### src/rtl/shiftreg_reader.sv
// 74HC165 parallel-in/serial-out reader: pulses SH/LD, clocks WIDTH bits in on QH,
// then presents them as a parallel word with a one-cycle o_Valid strobe.
module shiftreg_reader #(
  parameter int WIDTH   = 8,
  parameter int CLK_DIV = 2
) (
  input  logic             i_clk,
  input  logic             i_rst_n,
  input  logic             i_Start,
  input  logic             i_QH,
  output logic             o_Ready,
  output logic             o_Valid,
  output logic [WIDTH-1:0] o_Data,
  output logic             o_SH_LD,
  output logic             o_CLK
);

  localparam int BW = $clog2(WIDTH) + 1;
  localparam int DW = $clog2(CLK_DIV) + 1;
  localparam logic [BW-1:0] BIT_LAST = BW'(WIDTH - 1);
  localparam logic [DW-1:0] DIV_LAST = DW'(CLK_DIV - 1);

  typedef enum logic [2:0] {
    S_IDLE,
    S_LOAD,
    S_SETTLE,
    S_SAMPLE,
    S_CLK_HI,
    S_CLK_LO,
    S_DONE
  } state_t;

  state_t           state_q, state_d;
  logic [BW-1:0]    bitcnt_q, bitcnt_d;
  logic [DW-1:0]    divcnt_q, divcnt_d;
  logic [WIDTH-1:0] shreg_q, shreg_d;
  logic [WIDTH-1:0] data_q, data_d;
  logic             ready_q, ready_d;
  logic             valid_q, valid_d;
  logic             sh_ld_q, sh_ld_d;
  logic             clk_q, clk_d;

  always_comb begin
    state_d  = state_q;
    bitcnt_d = bitcnt_q;
    divcnt_d = divcnt_q;
    shreg_d  = shreg_q;
    data_d   = data_q;
    ready_d  = ready_q;
    valid_d  = 1'b0;
    sh_ld_d  = sh_ld_q;
    clk_d    = clk_q;

    case (state_q)
      S_IDLE: begin
        if (i_Start && ready_q) begin
          state_d  = S_LOAD;
          sh_ld_d  = 1'b0;
          ready_d  = 1'b0;
          bitcnt_d = '0;
          divcnt_d = '0;
        end
      end
      S_LOAD: begin
        if (divcnt_q == DIV_LAST) begin
          divcnt_d = '0;
          sh_ld_d  = 1'b1;
          state_d  = S_SETTLE;
        end else begin
          divcnt_d = divcnt_q + DW'(1);
        end
      end
      S_SETTLE: begin
        if (divcnt_q == DIV_LAST) begin
          divcnt_d = '0;
          state_d  = S_SAMPLE;
        end else begin
          divcnt_d = divcnt_q + DW'(1);
        end
      end
      // The last bit is sampled without a following CLK pulse, giving WIDTH-1 pulses total.
      S_SAMPLE: begin
        shreg_d = {shreg_q[WIDTH-2:0], i_QH};
        if (bitcnt_q == BIT_LAST) begin
          state_d = S_DONE;
        end else begin
          bitcnt_d = bitcnt_q + BW'(1);
          clk_d    = 1'b1;
          state_d  = S_CLK_HI;
        end
      end
      S_CLK_HI: begin
        if (divcnt_q == DIV_LAST) begin
          divcnt_d = '0;
          clk_d    = 1'b0;
          state_d  = S_CLK_LO;
        end else begin
          divcnt_d = divcnt_q + DW'(1);
        end
      end
      S_CLK_LO: begin
        if (divcnt_q == DIV_LAST) begin
          divcnt_d = '0;
          state_d  = S_SAMPLE;
        end else begin
          divcnt_d = divcnt_q + DW'(1);
        end
      end
      S_DONE: begin
        data_d  = shreg_q;
        valid_d = 1'b1;
        ready_d = 1'b1;
        state_d = S_IDLE;
      end
      default: state_d = S_IDLE;
    endcase
  end

  always_ff @(posedge i_clk or negedge i_rst_n) begin
    if (!i_rst_n) begin
      state_q  <= S_IDLE;
      bitcnt_q <= '0;
      divcnt_q <= '0;
      shreg_q  <= '0;
      data_q   <= '0;
      ready_q  <= 1'b1;
      valid_q  <= 1'b0;
      sh_ld_q  <= 1'b1;
      clk_q    <= 1'b0;
    end else begin
      state_q  <= state_d;
      bitcnt_q <= bitcnt_d;
      divcnt_q <= divcnt_d;
      shreg_q  <= shreg_d;
      data_q   <= data_d;
      ready_q  <= ready_d;
      valid_q  <= valid_d;
      sh_ld_q  <= sh_ld_d;
      clk_q    <= clk_d;
    end
  end

  assign o_Ready = ready_q;
  assign o_Valid = valid_q;
  assign o_Data  = data_q;
  assign o_SH_LD = sh_ld_q;
  assign o_CLK   = clk_q;

endmodule

### config.mk
export PLATFORM = asap7
export DESIGN_NAME = shiftreg_reader
export DESIGN_NICKNAME = d
export VERILOG_FILES = /design/src/rtl/shiftreg_reader.sv
export SDC_FILE = /design/constraint.sdc
export NUM_CORES = 1
export LEC_CHECK = 0
export BUFFER_PORTS_ARGS = -buffer_cell BUFx2_ASAP7_75t_R
export CORE_MARGIN = 1.2
export CORE_UTILIZATION = 36
export CORNER = WC
export CTS_BUF_LIST = BUFx8_ASAP7_75t_R
export CTS_CLUSTER_DIAMETER = 20
export DETAILED_ROUTE_END_ITERATION = 8
export SYNTH_ARGS = -nofsm -noshare
export SYNTH_HDL_FRONTEND = slang
export SYNTH_SLANG_ARGS = --single-unit
### constraint.sdc
# times in ps, capacitances in fF
create_clock -name i_clk -period 460 [get_ports i_clk]
set_clock_uncertainty 20 [all_clocks]
set_input_delay 92 -clock i_clk [delete_from_list [all_inputs] [get_ports i_clk]]
set_output_delay 92 -clock i_clk [all_outputs]
set_load 2 [all_outputs]
==> flow_summary.yaml, run 1 <==
clock_network:
  post-cts-setup-buffers: 0
  clkSlewWorstSetupHoldPaths_ps: 22
  tritoncts: "built"
  cts_inserted_buffers: 5
  cts-resized-gates: 0
  cts_buffer_depth: 2
  cts_root_buf: "BUFx8"
  hold_buffers: 0
  cts_htree_levels: 2
  clk_latency_ps: 66
  numClockSinks: 29
power_and_ir_drop:
  p_clk_frac: 0.623
  p_comb_frac: 0.033
  p_seq_frac: 0.344
  switching_share: 0.2708
  leakagePower_nw: 279.5
  p_sw_mw: 0.02578
  intPower_mw: 0.06915
  peakVddDrop_mv: 1.060
  power_density_mw_per_mm2: 3885
synth:
  yosysSeqAreaShare: 0.5512
  synth_top_cell_area_share: 0.5512
  synthesis.area_sq_um: 19.95
  synth_cells: 131
  synth_comb_area_leader: "simple AND/OR/NAND/NOR gates"
  synthSimpleGateAreaFrac: 0.1820
  synthAdderAreaFrac: 0
  synth_xor_xnor_area_share: 0
  synth_top_area_cell: "DFFASRHQNx1"
  syn-mean-instance-area_sq_um: 0.1523
  ys_warn_count: 1
  synth_compound_area_frac: 0.1784
  ys_seq_elements: 29
  synth_area_leaders: "DFFASRHQNx1 55%, OA21x2 6.1%, AOI21x1 5.3%, NAND2x1 4.4%, INVx1 3.7%"
  synth.distinct_cells: 23
placed_design:
  io_buffer_count: 15
  gp_congestion: 0.5114
  place_hpwl_microns: 244.7
timing:
  fmax_mhz: 2671
  slew_violations: 0
  finalWorstPathRequiredPeriod_ps: 374.4
  min_period_over_period: 0.8138
  slew_headroom: 0.5655
  rsz0062_at_grt: "false"
  tns_ps: 0
  hold_viol: 0
  tightest_slew_ps: 139.1
  finalSetupViolCount: 0
min_path:
  hold_path_class: "in2async"
drt:
  drt-initial-drc-count: 50
  ant_nets: 0
  routed_wl_microns: 331
  wire_per_inst_microns: 1.427
  via_per_inst: 5.616
  vias: 1303
  route.detailed.drc: 0
  dr.pass1.iters: 2
layout:
  utilization: 0.4544
  syn_to_final_growth_pct: 22.88
  final_nets: 181
  diodes: 0
  layout_common_cells: "29 x DFFASRHQNx1, 29 x TIEHIx1, 17 x INVx1, 17 x BUFx2, 12 x OA21x2"
  drive_gt1_frac: 0.2978
grt:
  globalRoute.totalOverflow: 0
  grt_max_degree: 21
  grt_pass1_wl_microns: 560
  grt_usage: 0.04531
  grt_pass1_vias: 1245
floorplan:
  coreArea_sq_um: 53.93
  initial_core_util: 0.3698
  io_pins: 16
  die_h_microns: 9.843
  die_area_sq_um: 96.88
  die_x_microns: 9.843
  rows: 27
setup_path:
  critPathMaxFanout: 7
  critPathArrivalTime_ps: 390
  worstSetupEndpointType: "register"
  cp.required_ps: 475
  startpoint_type: "register"
  path_class: "reg2reg"
job:
  maxCapViolCount: 0
outcome:
  status: "finished, final reports clean"
==> power groups by stage <==
stage	Clock, mW	Sequential [mW]	Combinational, mW
finish	0.0593	0.0328	0.00314
global route	0.0624	0.0328	0.00350
CTS	0.0601	0.0328	0.00316
detailed placement	0	0.0336	0.00315
global placement	0	0.0336	0.00311
floorplan	0	0.0336	0.00153
==> kinds of logic (layout without fill, tap and decap cells) <==
| logic type | Yosys count | in the layout |
|---|---|---|
| buf+inv | 27 | 46 |
| simple gates | 40 | 40 |
| other cells | 1 | 29 |
| flops | 29 | 29 |
| compound gates | 34 | 34 |
==> worst max-delay path, stage by stage (launching register included) <==
cell         delay [ps]
DFFASRHQNx1         119
INVx2                40
OR3x1                76
BUFx2                62
AOI21x1              25
==> flip-flops by register name, summed over array words and instances (netlist names) <==
name	cells
bitcnt_q	4
o_Valid	1
o_Data	8
divcnt_q	2
o_Ready	1
o_CLK	1
o_SH_LD	1
shreg_q	8
state_q	3
==> cell usage after synthesis, drive strengths merged <==
cell type / number
OAI21: 3
NAND2: 10
OR3: 7
INV: 20
AND4: 2
NOR2: 1
AND3: 8
OR5: 1
OA21: 12
OA211: 2
AND2: 8
DFFASRHQN: 29
TIEHI: 1
NOR3: 1
BUF: 7
OR2: 2
AOI21: 9
AO21: 8
==> worst paths after layout <==
path / startpoint / endpoint / slack (ps) / cells after the start
max reg2reg: state_q[2] / shreg_q[5] / 86 / 4
min reg2reg: shreg_q[7] / shreg_q[7] / 68 / 1
max in group asynchronous: i_rst_n / divcnt_q[0] / 284 / 2
min in group i_clk: i_QH / shreg_q[0] / 37 / 2
min: i_rst_n / o_Data[5] / 24 / 1
max: state_q[2] / shreg_q[5] / 86 / 4
==> stage by stage <==
| step | power [mW] | hold WS [ps] | worst slack (ps) | std cells | cell area, sq um |
|---|---|---|---|---|---|
| finish | 0.09521 | 24.22 | 85.64 | 232 | 24.51 |
| global route | 0.09870 | 28.97 | 71.53 | 232 | 24.51 |
| CTS | 0.09600 | 26.80 | 87.39 | 232 | 24.51 |
| detailed placement | 0.03671 | 68.45 | 87.48 | 224 | 23.30 |
| global placement | 0.03666 | 66.79 | 95.24 | 224 | 23.30 |
| floorplan | 0.03509 | 29.16 | 99.38 | 159 | 21.17 |
==> area by class of cell <==
class                      instances  area, sq um
fill                             298        29.42
sequential                        29        10.99
multi-input combinational         74        7.188
tap                               54        1.575
timing repair buffer              18        1.327
tie                               29        1.268
clock buffer                       6        1.050
inverter                          20       0.9477
clock inverter                     2       0.1604
==> metal layers <==
metal | up-vias | wire [microns] | global-route usage
M1 | 486 | - | -
M2 | 733 | 128 | 0.09238
M3 | 66 | 158 | 0.08628
M4 | 18 | 27 | 0.02235
M5 | 0 | 17 | 0.02194
M6 | 0 | 0 | 0
M7 | - | 0 | 0
(Power assumes the default switching activity.)
==> run 2: changes to the inputs <==
==> constraint.sdc (replaced) <==
# times in ps, capacitances in fF
create_clock -name i_clk -period 370 [get_ports i_clk]
set_clock_uncertainty 20 [all_clocks]
set_input_delay 74 -clock i_clk [delete_from_list [all_inputs] [get_ports i_clk]]
set_output_delay 74 -clock i_clk [all_outputs]
set_load 2 [all_outputs]
==> run 2 against run 1 <==
Critical path depth down 1. Wire length stayed put. Non-clock buffer count increased by 2. Power up 28%. Via count is 0.77% lower. Worst setup slack lost 65 ps. Worst hold slack lost 3.7 ps. Combinational power grew 21%. Final cell count up 0.86%.
==> flow_summary.yaml, run 2 (synthesis gave the netlist of run 1 again) <==
timing:
  hold_viol: 0
  tightest_slew_ps: 206.6
  rsz0062_at_grt: "false"
  slew_headroom: 0.3543
  fmax_mhz: 2860
  tns_ps: 0
  min_period_over_period: 0.9450
  slew_violations: 0
  timing.final.ws_setup_ps: 20.34
  finalWorstPathRequiredPeriod_ps: 349.7
  whs_ps: 20.51
  finalSetupViolCount: 0
clock_network:
  cts_buffer_depth: 2
  post-cts-setup-buffers: 0
  cts-resized-gates: 0
  clk_latency_ps: 66
  cts_inserted_buffers: 5
  tritoncts: "built"
  cts_root_buf: "BUFx8"
  clkSlewWorstSetupHoldPaths_ps: 21
  hold_buffers: 0
  cts_htree_levels: 2
  numClockSinks: 29
drt:
  dr_wl_m4_microns: 21
  vias: 1293
  via_per_inst: 5.526
  dr.pass1.iters: 2
  ant_nets: 0
  wire_per_inst_microns: 1.415
  wl_m2_microns: 123
  routed_wl_microns: 331
  drt-initial-drc-count: 11
  route.detailed.drc: 0
  wl_m3_microns: 174
outcome:
  status: "finished, final reports clean"
power_and_ir_drop:
  p_comb_frac: 0.031
  leakagePower_nw: 286.7
  power_density_mw_per_mm2: 4906
  switching_share: 0.2440
  intPower_mw: 0.09154
  p_seq_frac: 0.336
  power_mw: 0.1215
  peakVddDrop_mv: 1.585
  p_sw_mw: 0.02963
  p_clk_frac: 0.633
layout:
  diodes: 0
  layout_common_cells: "29 x DFFASRHQNx1, 29 x TIEHIx1, 19 x BUFx2, 17 x INVx1, 12 x OA21x2"
  final_nets: 183
  utilization: 0.4590
  final_cells: 234
  syn_to_final_growth_pct: 24.13
  finalInstanceArea_sq_um: 24.76
  drive_gt1_frac: 0.3056
floorplan:
  die_x_microns: 9.843
  die_h_microns: 9.843
  io_pins: 16
  rows: 27
  coreArea_sq_um: 53.93
  initial_core_util: 0.3698
  die_area_sq_um: 96.88
placed_design:
  post_dp_cell_area_sq_um: 23.47
  dp.cells: 226
  gp_congestion: 0.5038
  place_hpwl_microns: 235.7
  dp_slack_ps: 22.99
  io_buffer_count: 15
grt:
  grt_max_degree: 30
  grt_usage: 0.04591
  grt_pass1_wl_microns: 566
  m4_usage: 0.02235
  grt_pass1_vias: 1263
  grt.busiest_layer: "M3"
  gr-usage-m2: 0.08912
  grt_use_m3: 0.09265
  globalRoute.totalOverflow: 0
setup_path:
  critPathMaxFanout: 7
  startpoint_type: "register"
  worstSetupEndpointType: "register"
  path_class: "reg2reg"
  critPathArrivalTime_ps: 363
  cp.required_ps: 383
job:
  maxCapViolCount: 0
min_path:
  hold_path_class: "in2reg"
run 2: changes by cell type in the layout (fill, tap and decap cells not counted):
cell,delta
BUFx2,+2
BUFx3,-1
BUFx5,+1
BUFx8,+1
INVx2,+1
INVx3,-1
INVx4,-1
run 2: cell type report:
type                    instances  area [sq um]
clock buffers                   7         1.225
clock inverters                 1       0.05832
fillers                       278         29.17
inverters                      20        0.9477
multi-input cells              74         7.188
flip-flops and latches         29         10.99
well taps                      54         1.575
tie cells                      29         1.268
repair buffers                 20         1.502
run 2: critical path: stages, from the launching register on:
cell         delay (ps)
DFFASRHQNx1         125
OR3x1                83
BUFx2                62
AOI21x1              25
run 2: final timing paths:
check | from | endpoint | cells after the start | slack [ps]
setup / recovery | state_q[1] | shreg_q[1] | 3 | 20
hold reg to reg | shreg_q[7] | shreg_q[7] | 1 | 70
setup reg to reg | state_q[1] | shreg_q[1] | 3 | 20
min in group asynchronous | i_rst_n | state_q[0] | 1 | 30
max in group asynchronous | i_rst_n | o_SH_LD | 1 | 211
hold / removal | i_QH | shreg_q[0] | 2 | 21
run 2: routing by layer:
layer  vias to the layer above  share of wire
M1                         490              -
M2                         741           0.37
M3                          49           0.53
M4                          13          0.063
M5                           0          0.036
M6                           0              0
M7                           -              0
run 2: power groups by stage:
| stage | clock [mW] | sequential [mW] | combinational [mW] |
|---|---|---|---|
| after floorplan | 0 | 0.0417 | 0.00185 |
| after global placement | 0 | 0.0417 | 0.00371 |
| after detailed placement | 0 | 0.0417 | 0.00375 |
| after CTS | 0.0775 | 0.0408 | 0.00374 |
| after global routing | 0.0802 | 0.0407 | 0.00421 |
| final | 0.0769 | 0.0408 | 0.00380 |
==> run 3: changes to the inputs <==
--- a/config.mk
+++ b/config.mk
@@ -12,6 +12,7 @@
 export CTS_BUF_LIST = BUFx8_ASAP7_75t_R
 export CTS_CLUSTER_DIAMETER = 20
 export DETAILED_ROUTE_END_ITERATION = 8
+export PLACE_DENSITY = 0.54
 export SYNTH_ARGS = -nofsm -noshare
 export SYNTH_HDL_FRONTEND = slang
 export SYNTH_SLANG_ARGS = --single-unit
==> run 3 against run 2 <==
Non-clock buffer count increased by 4. Clock power decreased by 17%. Die area unchanged. Final area increased by 0.24%. Count of clock-buffer cells in the layout decreased by 2. Combinational power increased by 8.7%. Via count decreased by 2.2%. First-iteration DRC count increased to 3.2 times the previous value. Largest power group unchanged.
==> flow_summary.yaml, run 3 (synthesis gave the netlist of run 1 again) <==
floorplan:
  initial_core_util: 0.3698
  die_x_microns: 9.843
  io_pins: 16
  die_h_microns: 9.843
  die_area_sq_um: 96.88
  coreArea_sq_um: 53.93
  rows: 27
min_path:
  holdPathStages: 2
  min-delay-start: "i_QH"
  hold_path_class: "in2reg"
  whs_endpoint: "shreg_q[0]"
setup_path:
  cp.required_ps: 407
  critPathMaxFanout: 6
  max_stage_delay_ps: 124
  rr_startpoint: "state_q[0]"
  path_delay_family: "simple AND/OR/NAND/NOR gates"
  reg2reg_to: "bitcnt_q[0]"
  reg2regPathDepth: 4
  worstSetupEndpointType: "register"
  worstPathCellList: "INVx4, OR5x1, AND3x1, AO21x1"
  regToRegSetupSlack_ps: 21
  startpoint_type: "register"
  path_class: "reg2reg"
  crit_buf_inv: 1
  slowest_stage: "DFFASRHQNx1"
  critPathArrivalTime_ps: 386
grt:
  grt_pass1_vias: 1208
  globalRoute.totalOverflow: 0
  grt_usage: 0.04510
  grt_max_degree: 16
  grt_pass1_wl_microns: 556
clock_network:
  cts_buffer_depth: 2
  numClockSinks: 29
  tritoncts: "built"
  cts_inserted_buffers: 5
  post-cts-setup-buffers: 0
  clk_latency_ps: 65
  cts_htree_levels: 2
  cts-resized-gates: 0
  cts_root_buf: "BUFx8"
  clkSlewWorstSetupHoldPaths_ps: 20
power_and_ir_drop:
  power_density_mw_per_mm2: 4370
  power_mw: 0.1084
  peakVddDrop_mv: 1.484
  leakagePower_nw: 286.1
timing:
  finalWorstPathRequiredPeriod_ps: 348.9
  min_period_over_period: 0.9430
  tightest_slew_ps: 127.8
  whs_ps: 19.25
  slew_violations: 0
  hold_viol: 0
  fmax_mhz: 2866
  rsz0062_at_grt: "false"
  finalSetupViolCount: 0
  tns_ps: 0
  timing.final.ws_setup_ps: 21.07
  slew_headroom: 0.6006
placed_design:
  dp_slack_ps: 24.18
  place_hpwl_microns: 238.3
  io_buffer_count: 15
  post_dp_cell_area_sq_um: 23.71
  dp.cells: 229
  gp_congestion: 0.4982
layout:
  utilization: 0.4601
  fillers: 293
  seq_area_sq_um: 10.99
  drive_gt1_frac: 0.3152
  finalInstanceArea_sq_um: 24.82
  final_cells: 238
  diodes: 0
  layout_common_cells: "29 x DFFASRHQNx1, 29 x TIEHIx1, 22 x BUFx2, 18 x INVx1, 12 x OA21x2"
  final_nets: 187
  multi_input_area_sq_um: 7.188
  syn_to_final_growth_pct: 24.42
drt:
  via_per_inst: 5.315
  routed_wl_microns: 326
  wl_m2_microns: 134
  dr.pass1.iters: 4
  dr_wl_m4_microns: 25
  route.detailed.drc: 0
  wl_m3_microns: 158
  drt-initial-drc-count: 35
  ant_nets: 0
  vias: 1265
  wire_per_inst_microns: 1.370
job:
  maxCapViolCount: 0
outcome:
  status: "finished, final reports clean"
[run 3: changes by cell type in the layout (fill, tap and decap cells not counted)]
| cell | delta |
|---|---|
| INVx1 | +1 |
| BUFx8 | -2 |
| BUFx2 | +3 |
| BUFx3 | +1 |
| INVx2 | +1 |
[run 3: worst max path at each step]
stage,start,end,slack (ps),depth (start not counted)
floorplan,state_q[2],o_Data[0],9,5
global placement,state_q[0],o_SH_LD,25,4
global route,state_q[2],shreg_q[5],10,4
finish,state_q[0],bitcnt_q[0],21,4
CTS,state_q[1],shreg_q[6],23,4
detailed placement,state_q[2],shreg_q[5],24,4
[run 3: layout make-up]
cell class | instances | area share
multi-input cells | 74 | 0.2897
inverters | 20 | 0.03819
clock buffers | 5 | 0.03525
tie cells | 29 | 0.05112
well taps | 54 | 0.06345
repair buffers | 24 | 0.07286
clock inverters | 3 | 0.006463
flip-flops and latches | 29 | 0.4430
[run 3: report_power, final]
group,switching [mW],leakage [nW],internal [mW]
clock,0.0262,18.3,0.0373
sequential,0,54.5,0.0407
combinational,0.00322,213,0.000697
[run 3: layer usage]
metal  track usage  part of all wire
M2          0.1030              0.41
M7               0                 0
M3         0.08373              0.48
M4         0.02070             0.077
M5         0.01376             0.021
M6               0                 0
[run 3: what timing repair did]
action | CTS | global route
hold buffers | 1 | 0
endpoints found under the hold margin | 3 | 0
setup endpoints to repair | 0 | 0
